$ cat config.mk
export PLATFORM = ihp-sg13g2
export DESIGN_NAME = w2_row_sched_flat
export DESIGN_NICKNAME = d
export VERILOG_FILES = /design/src/rtl/w2_row_sched_if.sv /design/src/rtl/w2_row_sched.sv /design/src/flat_wrapper.sv
export SDC_FILE = /design/constraint.sdc
export NUM_CORES = 1
export LEC_CHECK = 0
export ABC_AREA = 1
export BUFFER_PORTS_ARGS = -buffer_cell sg13g2_buf_2
export CAP_MARGIN = 20
export CORE_UTILIZATION = 35
export CTS_CLUSTER_DIAMETER = 200
export DETAILED_ROUTE_END_ITERATION = 12
export MAX_ROUTING_LAYER = Metal4
export SLEW_MARGIN = 20
export SYNTH_ARGS = -nofsm -noshare
export SYNTH_HDL_FRONTEND = slang
export SYNTH_SLANG_ARGS = --single-unit
$ cat constraint.sdc
create_clock -name clk -period 1.3 [get_ports clk]
set_input_delay 0.13 -clock clk [delete_from_list [all_inputs] [get_ports clk]]
set_output_delay 0.13 -clock clk [all_outputs]
set_load 0.02 [all_outputs]
$ cat src/rtl/w2_row_sched_if.sv
// Source-side row fetch stream for w2_row_sched.
// The source is the master: it drives src_valid/src_data and sees src_row/src_ready.
interface w2_row_sched_if #(
  parameter int DW = 16,
  parameter int RW = 8
);
  logic [RW-1:0] src_row;
  logic          src_valid;
  logic          src_ready;
  logic [DW-1:0] src_data;

  modport master (
    input  src_row,
    input  src_ready,
    output src_valid,
    output src_data
  );

  modport slave (
    output src_row,
    output src_ready,
    input  src_valid,
    input  src_data
  );
endinterface

$ cat src/rtl/w2_row_sched.sv
// w2_row_sched: row scheduler for the layer-2 weight memory.
// Fetches NUM_ROWS rows of ROW_LEN words over a valid/ready stream, writes
// them into row banks and presents each filled bank to the MAC array.
// Build option: define W2_PINGPONG_EN for two alternating banks; left
// undefined, a single bank is used and fetch/consume never overlap.
module w2_row_sched #(
  parameter int NUM_ROWS = 200,
  parameter int ROW_LEN  = 10,
  parameter int DW       = 16,
  parameter int RW       = 8,
  parameter int CW       = 4
) (
  input  logic          clk,
  input  logic          reset,
  input  logic          start,
  output logic          weight2_loadNextRow,
  w2_row_sched_if.slave src,
  output logic          wr_en,
  output logic          wr_bank,
  output logic [CW-1:0] wr_addr,
  output logic [DW-1:0] wr_data,
  output logic          row_valid,
  output logic          rd_bank,
  input  logic          consume,
  output logic          busy,
  output logic          done
);

  typedef enum logic [2:0] {
    S_IDLE,
    S_ISSUE,
    S_FILL,
    S_WAIT,
    S_DRAIN
  } state_t;

  // Row counters carry one extra bit so they can reach NUM_ROWS without wrapping.
  localparam logic [RW:0]   NR       = (RW+1)'(NUM_ROWS);
  localparam logic [CW-1:0] LAST_WRD = CW'(ROW_LEN - 1);

  state_t        state_q, state_d;
  logic [RW:0]   fetch_idx_q, fetch_idx_d;
  logic [RW:0]   cons_idx_q, cons_idx_d;
  logic [CW-1:0] word_cnt_q, word_cnt_d;
  logic [1:0]    full_q, full_d;
  logic          rd_bank_q, rd_bank_d;
  logic [RW-1:0] src_row_q, src_row_d;
  logic          src_ready_q, src_ready_d;
  logic          ld_q, ld_d;
  logic          busy_q, busy_d;
  logic          done_q, done_d;
  logic          wr_en_q, wr_en_d;
  logic          wr_bank_q, wr_bank_d;
  logic [CW-1:0] wr_addr_q, wr_addr_d;
  logic [DW-1:0] wr_data_q, wr_data_d;

  logic hs;
  logic last_word;
  logic fill_pend;
  logic cons_acc;
  logic fill_bank;
  logic next_bank;

  assign hs        = (state_q == S_FILL) && src_ready_q && src.src_valid;
  assign last_word = (word_cnt_q == LAST_WRD);
  // The full flag trails the last registered write by one cycle, so a bank
  // whose final word is still in the write register counts as occupied.
  assign fill_pend = wr_en_q && (wr_addr_q == LAST_WRD);
  assign cons_acc  = consume && row_valid;

`ifdef W2_PINGPONG_EN
  assign fill_bank = src_row_q[0];
  assign next_bank = fetch_idx_q[0];
`else
  assign fill_bank = 1'b0;
  assign next_bank = 1'b0;
`endif

  function automatic logic bank_free(input logic b);
    return !full_q[b] && !(fill_pend && (wr_bank_q == b));
  endfunction

  // Next-state logic for the fill FSM, bank flags, counters and outputs.
  always_comb begin
    state_d     = state_q;
    fetch_idx_d = fetch_idx_q;
    cons_idx_d  = cons_idx_q;
    word_cnt_d  = word_cnt_q;
    full_d      = full_q;
    rd_bank_d   = rd_bank_q;
    src_row_d   = src_row_q;
    done_d      = 1'b0;
    wr_en_d     = hs;
    wr_bank_d   = wr_bank_q;
    wr_addr_d   = wr_addr_q;
    wr_data_d   = wr_data_q;

    case (state_q)
      S_IDLE: begin
        if (start && !busy_q) begin
          state_d     = S_ISSUE;
          fetch_idx_d = '0;
          cons_idx_d  = '0;
          rd_bank_d   = 1'b0;
          full_d      = '0;
        end
      end
      S_ISSUE: begin
        word_cnt_d = '0;
        state_d    = S_FILL;
      end
      S_FILL: begin
        if (hs) begin
          word_cnt_d = word_cnt_q + 1'b1;
          if (last_word) begin
            fetch_idx_d = fetch_idx_q + 1'b1;
            if (fetch_idx_d == NR) begin
              state_d = S_DRAIN;
`ifdef W2_PINGPONG_EN
            end else if (bank_free(!fill_bank)) begin
              state_d = S_ISSUE;
`endif
            end else begin
              state_d = S_WAIT;
            end
          end
        end
      end
      S_WAIT: begin
        if (bank_free(next_bank)) state_d = S_ISSUE;
      end
      S_DRAIN: begin
        if (cons_idx_q == NR) begin
          state_d = S_IDLE;
          done_d  = 1'b1;
        end
      end
      default: state_d = S_IDLE;
    endcase

    if (hs) begin
      wr_bank_d = fill_bank;
      wr_addr_d = word_cnt_q;
      wr_data_d = src.src_data;
    end

    // Fill completion and consume touch different banks, so both may apply.
    if (fill_pend) full_d[wr_bank_q] = 1'b1;
    if (cons_acc) begin
      full_d[rd_bank_q] = 1'b0;
      cons_idx_d        = cons_idx_q + 1'b1;
`ifdef W2_PINGPONG_EN
      rd_bank_d         = !rd_bank_q;
`endif
    end

    ld_d = (state_d == S_ISSUE);
    if (state_d == S_ISSUE) src_row_d = fetch_idx_d[RW-1:0];
    src_ready_d = (state_d == S_FILL);
    busy_d      = (state_d != S_IDLE) || done_d;
  end

  // State and output registers; reset aborts any pass in progress.
  always_ff @(posedge clk or negedge reset) begin
    if (!reset) begin
      state_q     <= S_IDLE;
      fetch_idx_q <= '0;
      cons_idx_q  <= '0;
      word_cnt_q  <= '0;
      full_q      <= '0;
      rd_bank_q   <= 1'b0;
      src_row_q   <= '0;
      src_ready_q <= 1'b0;
      ld_q        <= 1'b0;
      busy_q      <= 1'b0;
      done_q      <= 1'b0;
      wr_en_q     <= 1'b0;
      wr_bank_q   <= 1'b0;
      wr_addr_q   <= '0;
      wr_data_q   <= '0;
    end else begin
      state_q     <= state_d;
      fetch_idx_q <= fetch_idx_d;
      cons_idx_q  <= cons_idx_d;
      word_cnt_q  <= word_cnt_d;
      full_q      <= full_d;
      rd_bank_q   <= rd_bank_d;
      src_row_q   <= src_row_d;
      src_ready_q <= src_ready_d;
      ld_q        <= ld_d;
      busy_q      <= busy_d;
      done_q      <= done_d;
      wr_en_q     <= wr_en_d;
      wr_bank_q   <= wr_bank_d;
      wr_addr_q   <= wr_addr_d;
      wr_data_q   <= wr_data_d;
    end
  end

  assign weight2_loadNextRow = ld_q;
  assign src.src_row         = src_row_q;
  assign src.src_ready       = src_ready_q;
  assign wr_en               = wr_en_q;
  assign wr_bank             = wr_bank_q;
  assign wr_addr             = wr_addr_q;
  assign wr_data             = wr_data_q;
  assign row_valid           = full_q[rd_bank_q];
  assign rd_bank             = rd_bank_q;
  assign busy                = busy_q;
  assign done                = done_q;

endmodule

$ cat src/flat_wrapper.sv
// flat-port wrapper written by rule: the top's interface ports become plain ports
module w2_row_sched_flat 
#(
  parameter int NUM_ROWS = 200,
  parameter int ROW_LEN  = 10,
  parameter int DW       = 16,
  parameter int RW       = 8,
  parameter int CW       = 4
)
  (clk, reset, start, weight2_loadNextRow, wr_en, wr_bank, wr_addr, wr_data, row_valid, rd_bank, consume, busy, done, src_src_row, src_src_ready, src_src_valid, src_src_data);
  w2_row_sched_if #(.DW(DW), .RW(RW)) src_i ();
  input  logic clk;
  input  logic reset;
  input  logic start;
  output logic weight2_loadNextRow;
  output logic wr_en;
  output logic wr_bank;
  output logic [CW-1:0] wr_addr;
  output logic [DW-1:0] wr_data;
  output logic row_valid;
  output logic rd_bank;
  input  logic consume;
  output logic busy;
  output logic done;
  output wire logic [$bits(src_i.src_row)-1:0] src_src_row;
  output wire logic [$bits(src_i.src_ready)-1:0] src_src_ready;
  input wire logic [$bits(src_i.src_valid)-1:0] src_src_valid;
  input wire logic [$bits(src_i.src_data)-1:0] src_src_data;
  assign src_src_row = src_i.src_row;
  assign src_src_ready = src_i.src_ready;
  assign src_i.src_valid = src_src_valid;
  assign src_i.src_data = src_src_data;
  w2_row_sched #(.NUM_ROWS(NUM_ROWS), .ROW_LEN(ROW_LEN), .DW(DW), .RW(RW), .CW(CW)) u_core (.clk(clk), .reset(reset), .start(start), .weight2_loadNextRow(weight2_loadNextRow), .src(src_i), .wr_en(wr_en), .wr_bank(wr_bank), .wr_addr(wr_addr), .wr_data(wr_data), .row_valid(row_valid), .rd_bank(rd_bank), .consume(consume), .busy(busy), .done(done));
endmodule
==> summary.txt, run 1 <==
GRT
  – Initial antenna violation count: 0
  – First-pass GRT wire length: 13.0 mm
  – Total global-route track usage: 6.98%
  – Total grt overflow: 0
  – Vias in the first global route: 2,120
  – Largest net degree at the start of global routing: 17

Logic synthesis
  – Cells after Synth: 267
  – Ys Warns: 1
  – Cell accounting for the most synthesized area: dfrbpq_1
  – Area share of the leading cell type in the synthesized netlist: 60.8%
  – Distinct cells, synth: 24
  – Area contributors post-synth: dfrbpq_1, nand2_1, mux2_1, nand3_1, nor2_1
  – Sequential area share after synthesis: 60.8%
  – Mapped Area: 0.00475 mm²
  – FF+latch count, synth: 59
  – Mean Syn Cell Area: 17.8 µm²

Die
  – Tap Count: 0
  – I/O Pins: 57
  – Die Height: 152 µm
  – # rows: 30
  – Initial Utilization: 36.1%
  – Core area: 0.0132 mm²
  – Die W: 152 µm
  – Die Area: 0.0230 mm²

Timing
  – Fin worst setup slack: 0.0834 ns
  – Final period utilization: 93.6%
  – Worst Clk Skew: 0.00619 ns
  – Unrepaired setup endpoints after global routing: true
  – Worst-margin pin slew: 0.228 ns
  – Final Slew Violations: 0
  – Max-fanout violation count: 1
  – Setup violations, final: 0
  – Fmax: 822 MHz
  – Final Hold Viols: 0
  – Min Clock Period, post-route: 1.22 ns
  – Relative slew slack: 90.9%
  – Setup tns final: 0 ns

Worst setup path
  – Worst path bufs/invs: 1
  – CP peak stage delay: 0.21 ns
  – CP delay by family, top: simple AND/OR/NAND/NOR gates
  – Most used cell, CP: nand2_1
  – CP cell instances: nand2_1 -> nor2b_2 -> nand3_1 -> nand2_1 -> nand3_1 -> nand2_1 -> nand3_1 -> buf_4 -> nand2_1 -> nand2_1
  – CP Max Fanout: 8
  – Startpoint types: flip-flop
  – CP Data Required Time: 1.51 ns
  – Crit path capture type: flip-flop
  – CP Data Arrival Time: 1.42 ns
  – Worst R2R Path Depth: 10
  – CP Depth: 10
  – CP max-delay cell: dfrbpq_1
  – Worst Setup Path Type: flip-flop to flip-flop

Finish
  – Diodes inserted: 0
  – NumNets Final: 403
  – Finished Core Util: 46.7%
  – Area grow syn2layout: 29.3%
  – Share of layout cells above drive strength 1: 24.4%

Power
  – PwrDens: 683 mW/mm²
  – VDD IR max: 7.86 mV
  – Leak: 480 nW

Route
  – Via/cell ratio: 5.28
  – Drt pass-1 iters: 4
  – Routed Antenna Nets: 0
  – # DRC: 0
  – WL per Instance: 22.0 µm
  – Drt first-iter violations: 86
  – Via count: 2,031
  – Routed wire length: 8.45 mm

Job
  – Max cap viols: 0

Place
  – Port bufs: 54
  – HPWL Detailed: 6.30 mm
  – GP Congestion: 0.658
  – Post-Place Setup Slack: 0.0179 ns

Clock network
  – Root buffer cell: buf_4
  – CTS tree: built
  – Htree depth: 4
  – Worst-path clk slew: 0.03 ns
  – TritonCTS Buffers: 17
  – CTS Buffer Depth: 2
  – Clk Latency, worst-skew pair: 0.33 ns
  – Clock sink total: 59

Hold path
  – Worst min-delay path category: input pin to asynchronous set/reset pin

Run status
  – Status: finished, violations left
  – Failing checks: fanout limit
-- cell type report --
type                            instances  area, µm²
Sequential cell                        59       2890
Multi-Input combinational cell        173       1650
Clock inverter                          5       27.2
Clock buffer                           17        392
Tie cell                                2       14.5
Fill cell                             760       7030
Timing Repair Buffer                  104       1030
Inverter                               25        138
-- path summary, 6_finish.rpt --
check	from	slack, ns	endpoint
hold / removal	reset	0.04	u_core.src.src_row[4]
hold reg to reg	u_core.fetch_idx_q[8]	0.28	u_core.fetch_idx_q[8]
min in group clk	consume	0.08	u_core.cons_idx_q[4]
max in group asynchronous	reset	0.85	u_core.state_q[1]
setup reg to reg	u_core.fetch_idx_q[3]	0.08	u_core.src.src_row[2]
setup / recovery	u_core.fetch_idx_q[3]	0.08	u_core.src.src_row[2]
-- kinds of logic (layout without fill, tap and decap cells) --
kind of cell    Yosys count  count (layout)  synth area share (%)
compound gates           29              29                  5.76
buf+inv                  34             151                  5.15
flops                    59              59                  60.8
mux                      17              17                  6.49
other cells               1               2                 0.153
simple gates            127             127                  21.6
-- metal layers --
layer / track usage (%) / up-vias / wire length, µm
Metal5: - / - / 0
Metal4: 0 / 0 / 41
Metal3: 8.91 / 6 / 3990
Metal2: 11.4 / 878 / 4430
Metal1: - / 1147 / -
-- flip-flops by register name, summed over array words and instances, names as in the netlist --
signal,count
u_core.busy,1
u_core.src.src_row,8
u_core.word_cnt_q,4
u_core.done,1
u_core.wr_data,16
u_core.state_q,3
u_core.cons_idx_q,9
u_core.wr_en,1
u_core.fetch_idx_q,9
u_core.full_q,1
u_core.wr_addr,4
u_core.weight2_loadNextRow,1
u_core.src.src_ready,1
-- per-stage QoR --
step	instance area, µm²	hold WS [ns]	instances	total power [W]
2_1_floorplan	4760	0.227	268	0.00268
3_3_place_gp	5360	0.274	339	0.00276
3_5_place_dp	5360	0.280	339	0.00276
4_1_cts	6020	0.00700	376	0.00422
5_1_grt	6150	0.0352	385	0.00435
6_report	6150	0.0423	385	0.00420
-- cells in the final DEF, fill, tap and decap left out, types with 17 or more instances in the layout --
cell type	n
buf_1	28
buf_2	57
buf_8	17
dfrbpq_1	59
inv_1	29
mux2_1	17
nand2_1	50
nand3_1	20
nor2_1	19
-- cell usage after synthesis --
master and count:
nor2_1 21, dfrbpq_1 59, o21ai_1 10, buf_4 1
buf_2 1, inv_1 24, a22oi_1 1, nand2_2 2
tielo 1, a21o_1 1, nand4_1 2, and2_1 3
nor2b_1 10, buf_1 5, a21oi_1 16, buf_8 2
inv_2 1, a21oi_2 1, nand2_1 55, mux2_1 17
nor3_1 10, nor2_2 3, nand2b_1 1, nand3_1 20
-- timing repair --
action	CTS	global route
setup buffers	0	8
gates cloned	0	0
gates resized for setup	1	13
endpoints found under the setup margin	1	12
pin swaps	0	8
endpoints found under the hold margin	15	1
hold buffers	15	1
-- where the power goes --
part           internal, W  switching (W)
combinational    0.0000904      0.0000970
sequential         0.00254      0.0000394
clock             0.000935       0.000493
Power figures use the tool's default switching activity.
==> run 2: changes to the inputs <==
- CELL_PAD_IN_SITES_DETAIL_PLACEMENT: default -> 0
- CELL_PAD_IN_SITES_GLOBAL_PLACEMENT: default -> 2
- CORE_UTILIZATION: 35 -> 37
- CTS_BUF_LIST: default -> sg13g2_buf_8
- PLACE_DENSITY_LB_ADDON: default -> 0.1
==> run 2 against run 1 <==
The run still ends with fanout limit unresolved. Largest power group unchanged. Critical path depth unchanged. Clock skew about the same. Clock power increased by 3%. Fmax increased by 1.1%. Worst hold slack improved by 0.054 ns. Cell count decreased by 2.6%.
==> summary.txt, run 2 (same netlist as run 1, synthesis figures left out) <==
Hold path
  – Worst min-delay path category: input pin to flip-flop (was input pin to asynchronous set/reset pin)
  – Hold Path Origin: src_src_data[10]
  – Worst Hold Depth: 2
  – Worst hold path endpoint: u_core.wr_data[10]

Timing
  – Final Hold Viols: 0 (unchanged)
  – Worst-margin pin slew: 0.201 ns (was 0.228 ns)
  – Setup violations, final: 0 (unchanged)
  – Worst Clk Skew: 0.00665 ns (was 0.00619 ns)
  – Min Clock Period, post-route: 1.20 ns (was 1.22 ns)
  – Final period utilization: 92.6% (was 93.6%)
  – Final Slew Violations: 0 (unchanged)
  – Relative slew slack: 92.0% (was 90.9%)
  – Fmax: 831 MHz (was 822 MHz)
  – Unrepaired setup endpoints after global routing: true (unchanged)
  – Max-fanout violation count: 1 (unchanged)

Clock network
  – Root buffer cell: buf_8 (was buf_4)
  – TritonCTS Buffers: 17 (unchanged)
  – Hold Buf Count CTS: 0 (was 15)
  – Worst-path clk slew: 0.03 ns (about the same)
  – Clock sink total: 59 (unchanged)
  – CTS Buffer Depth: 2 (unchanged)
  – Htree depth: 4 (unchanged)
  – Clk Latency, worst-skew pair: 0.22 ns (was 0.33 ns)
  – CTS tree: built (unchanged)

Route
  – Routed wire length: 8.67 mm (was 8.45 mm)
  – WL per Instance: 23.1 µm (was 22.0 µm)
  – WL Metal2: 4.67 mm (was 4.43 mm)
  – Metal3 wire len: 3.97 mm (was 3.99 mm)
  – Routed Antenna Nets: 0 (unchanged)
  – Drt first-iter violations: 73 (was 86)
  – Via/cell ratio: 5.44 (was 5.28)
  – # DRC: 0 (unchanged)
  – Metal4 WL: 36 µm (was 41 µm)
  – Via count: 2,039 (was 2,031)
  – Drt pass-1 iters: 4 (unchanged)

Power
  – PwrDens: 712 mW/mm² (was 683 mW/mm²)
  – VDD IR max: 10.9 mV (was 7.86 mV)
  – Power Total: 0.00423 W (was 0.00420 W)
  – Leak: 429 nW (was 480 nW)

Die
  – Die Height: 148 µm (was 152 µm)
  – Core area: 0.0124 mm² (was 0.0132 mm²)
  – Tap Count: 0 (unchanged)
  – # rows: 29 (was 30)
  – Die W: 148 µm (was 152 µm)
  – Die Area: 0.0220 mm² (was 0.0230 mm²)
  – Initial Utilization: 38.4% (was 36.1%)
  – I/O Pins: 57 (unchanged)

Place
  – HPWL Detailed: 6.76 mm (was 6.30 mm)
  – Placed insts: 345 (was 339)
  – Port bufs: 54 (unchanged)
  – GP Congestion: 0.588 (was 0.658)

Finish
  – NumNets Final: 393 (was 403)
  – Max reg flops: 16 (unchanged)
  – Area grow syn2layout: 24.9% (was 29.3%)
  – # fillers: 756 (was 760)
  – Final cell count without fillers: 375 (was 385)
  – Diodes inserted: 0 (unchanged)
  – Most frequent cells in the layout: buf_2, dfrbpq_1, nand2_1 (was dfrbpq_1, buf_2, nand2_1)
  – Share of layout cells above drive strength 1: 28.0% (was 24.4%)
  – Commonest non-fill, non-tap cell in the layout: buf_2 (was dfrbpq_1)

Worst setup path
  – R2R Path Start: u_core.fetch_idx_q[3] (unchanged)
  – CP Data Required Time: 1.41 ns (was 1.51 ns)
  – Startpoint types: flip-flop (unchanged)
  – CP Max Fanout: 5 (was 8)
  – Worst R2R Path Depth: 10 (unchanged)
  – CP Data Arrival Time: 1.31 ns (was 1.42 ns)
  – Worst Setup Path Type: flip-flop to flip-flop (unchanged)
  – Critical R2R Capture: u_core.src.src_row[0] (was u_core.src.src_row[2])
  – Reg2Reg Setup Slack: 0.1 ns (was 0.08 ns)
  – Crit path capture type: flip-flop (unchanged)

GRT
  – Vias in the first global route: 2,184 (was 2,120)
  – Total grt overflow: 0 (unchanged)
  – First-pass GRT wire length: 13.9 mm (was 13.0 mm)
  – Initial antenna violation count: 0 (unchanged)
  – Total global-route track usage: 8.01% (was 6.98%)
  – Largest net degree at the start of global routing: 17 (unchanged)

Run status
  – Status: finished, violations left (unchanged)
  – Failing checks: fanout limit (unchanged)

Job
  – Max cap viols: 0 (unchanged)
run 2: how the worst max path moves through the flow:
stage                                startpoint               endpoint  slack, ns
after floorplan            u_core.src.src_ready  u_core.src.src_row[0]       0.17
after detailed placement  u_core.fetch_idx_q[0]  u_core.src.src_row[0]       0.02
after global routing          u_core.state_q[2]  u_core.src.src_row[5]      -0.03
after CTS                 u_core.fetch_idx_q[0]  u_core.src.src_row[5]       0.02
after global placement     u_core.word_cnt_q[2]  u_core.src.src_row[6]       0.05
final                     u_core.fetch_idx_q[3]  u_core.src.src_row[0]        0.1
run 2: area by class of cell:
cell class / instances / area (µm²) / share of cell area [%]
multi-input cells: 173 / 1660 / 27.9
clock inverters: 5 / 27.2 / 0.459
repair buffers: 94 / 802 / 13.5
inverters: 25 / 138 / 2.32
tie cells: 2 / 14.5 / 0.245
clock buffers: 17 / 401 / 6.76
flip-flops and latches: 59 / 2890 / 48.8
run 2: power breakdown:
group / internal (W) / switching [W]
logic: 0.0000656 / 0.0000935
clock network: 0.000959 / 0.000522
registers: 0.00255 / 0.0000386
total: 0.00357 / 0.000654
run 2: metrics by stage:
step                      setup TNS [ns]  hold slack [ns]  worst slack (ns)  util, %  cell area (µm²)
after floorplan                        0            0.227             0.172        -             4760
after global placement                 0            0.278            0.0502     43.6             5390
after detailed placement               0            0.283            0.0203     43.6             5390
after CTS                              0           0.0796            0.0175     47.0             5820
after global routing              -0.144           0.0603           -0.0290     48.0             5930
final                                  0           0.0959            0.0962     48.0             5930
run 2: what timing repair did:
| item | 4_1_cts | 5_1_grt |
|---|---|---|
| hold endpoints to repair | 0 | 0 |
| setup buffers | 0 | 8 |
| resized for setup | 0 | 20 |
| setup endpoints to repair | 0 | 13 |
run 2: routing by layer:
| metal | GRT usage (%) | share of wire (%) |
|---|---|---|
| Metal3 | 9.40 | 46 |
| Metal2 | 14.2 | 54 |
| Metal5 | - | 0 |
| Metal4 | 0 | 0.42 |
run 2: critical path: stages (launching register included):
cell and delay (ns):
dfrbpq_1 0.22, nand2_2 0.08, nor2b_2 0.06, nand3_1 0.11
nand2_2 0.06, nand3_1 0.14, nand2_1 0.07, nand3_1 0.13
buf_1 0.14, nand2_1 0.05, nand2_1 0.04
==> run 3: changes to the inputs <==
- RECOVER_POWER: default -> 25
==> run 3 against run 2 <==
The run still ends with fanout limit unresolved. Critical endpoint unchanged. Critical path depth unchanged. Sequential cell count did not move. Routed wire length down 0.12%. First-iteration DRC count decreased by 2.7%. Register-to-register slack barely moved. Combinational power hardly changed. Total power barely moved. Largest power group unchanged. Non-clock buffer count did not move. Fmax is essentially flat. Core utilization is 0.073 points lower. Clock skew hardly changed. Sequential share of layout area grew 0.075 points.
==> summary.txt, run 3 (same netlist as run 1, synthesis figures left out) <==
Route
  – Routed Antenna Nets: 0 (unchanged)
  – Routed wire length: 8.66 mm (was 8.67 mm)
  – Via/cell ratio: 5.44 (about the same)
  – Drt pass-1 iters: 4 (unchanged)
  – Via count: 2,041 (was 2,039)
  – Drt first-iter violations: 71 (was 73)
  – # DRC: 0 (unchanged)
  – WL per Instance: 23.1 µm (about the same)

Power
  – Leak: 429 nW (about the same)
  – VDD IR max: 10.9 mV (about the same)
  – PwrDens: 713 mW/mm² (was 712 mW/mm²)

Clock network
  – Worst-path clk slew: 0.03 ns (about the same)
  – CTS Buffer Depth: 2 (unchanged)
  – Hold Buf Count CTS: 0 (unchanged)
  – Clock sink total: 59 (unchanged)
  – Htree depth: 4 (unchanged)
  – Root buffer cell: buf_8 (unchanged)
  – Clk Latency, worst-skew pair: 0.22 ns (about the same)
  – CTS tree: built (unchanged)
  – TritonCTS Buffers: 17 (unchanged)

GRT
  – Initial antenna violation count: 0 (unchanged)
  – Total grt overflow: 0 (unchanged)
  – First-pass GRT wire length: 13.9 mm (unchanged)
  – Largest net degree at the start of global routing: 17 (unchanged)
  – Vias in the first global route: 2,184 (unchanged)
  – Total global-route track usage: 8.01% (unchanged)

Worst setup path
  – Critical R2R Capture: u_core.src.src_row[0] (unchanged)
  – CP cell instances: nand2_2 -> nor2b_2 -> nand3_1 -> nand2_2 -> nand3_1 -> nand2_1 -> nand3_1 -> buf_1 -> nand2_1 -> nand2_1 (unchanged)
  – R2R Path Start: u_core.fetch_idx_q[3] (unchanged)
  – Worst Setup Path Type: flip-flop to flip-flop (unchanged)
  – CP Capture Point: u_core.src.src_row[0] (unchanged)
  – Startpoint types: flip-flop (unchanged)
  – CP Max Fanout: 5 (unchanged)
  – Crit path capture type: flip-flop (unchanged)
  – CP Data Required Time: 1.41 ns (about the same)
  – Worst R2R Path Depth: 10 (unchanged)
  – CP max-delay cell: dfrbpq_1 (unchanged)
  – CP peak stage delay: 0.22 ns (about the same)
  – Worst setup startpoint: u_core.fetch_idx_q[3] (unchanged)
  – Reg2Reg Setup Slack: 0.1 ns (about the same)
  – CP Data Arrival Time: 1.31 ns (about the same)

Finish
  – Diodes inserted: 0 (unchanged)
  – NumNets Final: 393 (unchanged)
  – Area grow syn2layout: 24.7% (was 24.9%)
  – # fillers: 756 (unchanged)
  – Commonest non-fill, non-tap cell in the layout: buf_2 (unchanged)
  – Finished Core Util: 47.9% (was 48.0%)
  – Most frequent cells in the layout: buf_2, dfrbpq_1, nand2_1 (unchanged)
  – Max reg flops: 16 (unchanged)
  – Share of layout cells above drive strength 1: 26.7% (was 28.0%)

Hold path
  – Worst min-delay path category: input pin to flip-flop (unchanged)
  – Worst Hold Depth: 2 (unchanged)

Timing
  – Min Clock Period, post-route: 1.20 ns (about the same)
  – Fmax: 830 MHz (was 831 MHz)
  – Worst-margin pin slew: 0.240 ns (was 0.201 ns)
  – Final Hold Viols: 0 (unchanged)
  – Setup violations, final: 0 (unchanged)
  – Final Slew Violations: 0 (unchanged)
  – Setup tns final: 0 ns (unchanged)
  – Worst Clk Skew: 0.00661 ns (was 0.00665 ns)
  – Final period utilization: 92.6% (about the same)
  – Relative slew slack: 90.4% (was 92.0%)
  – Max-fanout violation count: 1 (unchanged)
  – Unrepaired setup endpoints after global routing: true (unchanged)

Run status
  – Status: finished, violations left (unchanged)
  – Failing checks: fanout limit (unchanged)

Die
  – Tap Count: 0 (unchanged)
  – # rows: 29 (unchanged)
  – Core area: 0.0124 mm² (unchanged)
  – Die Height: 148 µm (unchanged)
  – Die Area: 0.0220 mm² (unchanged)
  – Initial Utilization: 38.4% (unchanged)
  – Die W: 148 µm (unchanged)
  – I/O Pins: 57 (unchanged)

Place
  – HPWL Detailed: 6.76 mm (unchanged)
  – Port bufs: 54 (unchanged)
  – GP Congestion: 0.588 (unchanged)

Job
  – Max cap viols: 0 (unchanged)
run 3: cell count changes in the layout (fill, tap and decap cells not counted):
cell   delta
buf_2     -5
buf_1     +5
run 3: cell type report:
type / count / area [µm²] / area share (%)
multi-input cells: 173 / 1660 / 28.0
tie cells: 2 / 14.5 / 0.245
clock inverters: 5 / 27.2 / 0.459
flip-flops and latches: 59 / 2890 / 48.9
inverters: 25 / 138 / 2.33
clock buffers: 17 / 401 / 6.77
repair buffers: 94 / 793 / 13.4
run 3: how the worst min path moves through the flow:
stage	startpoint	end
CTS	src_src_data[10]	u_core.wr_data[10]
global route	src_src_data[10]	u_core.wr_data[10]
finish	src_src_data[15]	u_core.wr_data[15]
global placement	u_core.src.src_row[5]	u_core.src.src_row[5]
floorplan	reset	u_core.busy
detailed placement	u_core.src.src_row[2]	u_core.src.src_row[2]
run 3: metrics by stage:
step,hold slack [ns],setup slack (ns),instance area [µm²],power [W],instances
final,0.0957,0.0957,5920,0.00422,375
after global routing,0.0603,-0.0290,5920,0.00437,375
after CTS,0.0796,0.0175,5820,0.00427,367
after detailed placement,0.283,0.0203,5390,0.00277,345
after global placement,0.278,0.0502,5390,0.00277,345
after floorplan,0.227,0.172,4760,0.00268,268
run 3: power by group:
group	switching [W]	total, W	internal (W)
Sequential	0.0000386	0.00258	0.00255
Clock	0.000523	0.00148	0.000959
Combinational	0.0000935	0.000157	0.0000639
run 3: critical path, delay by kind of cell (launching register included):
kind,cells,cell delay (ns)
AND/OR/NAND/NOR,9,0.74
buffers and inverters,1,0.14
flip-flops,1,0.22
run 3: layer usage:
metal | global-route usage [%] | wire [µm] | share of wire [%] | up-vias
Metal5 | - | 0 | 0 | -
Metal4 | 0 | 36 | 0.42 | 0
Metal3 | 9.40 | 3970 | 46 | 10
Metal2 | 14.2 | 4660 | 54 | 899
Metal1 | - | - | - | 1132
run 3: what timing repair did:
| item | in CTS | in global routing |
|---|---|---|
| setup endpoints to repair | 0 | 13 |
| setup buffers | 0 | 8 |
| gates resized for setup | 0 | 20 |
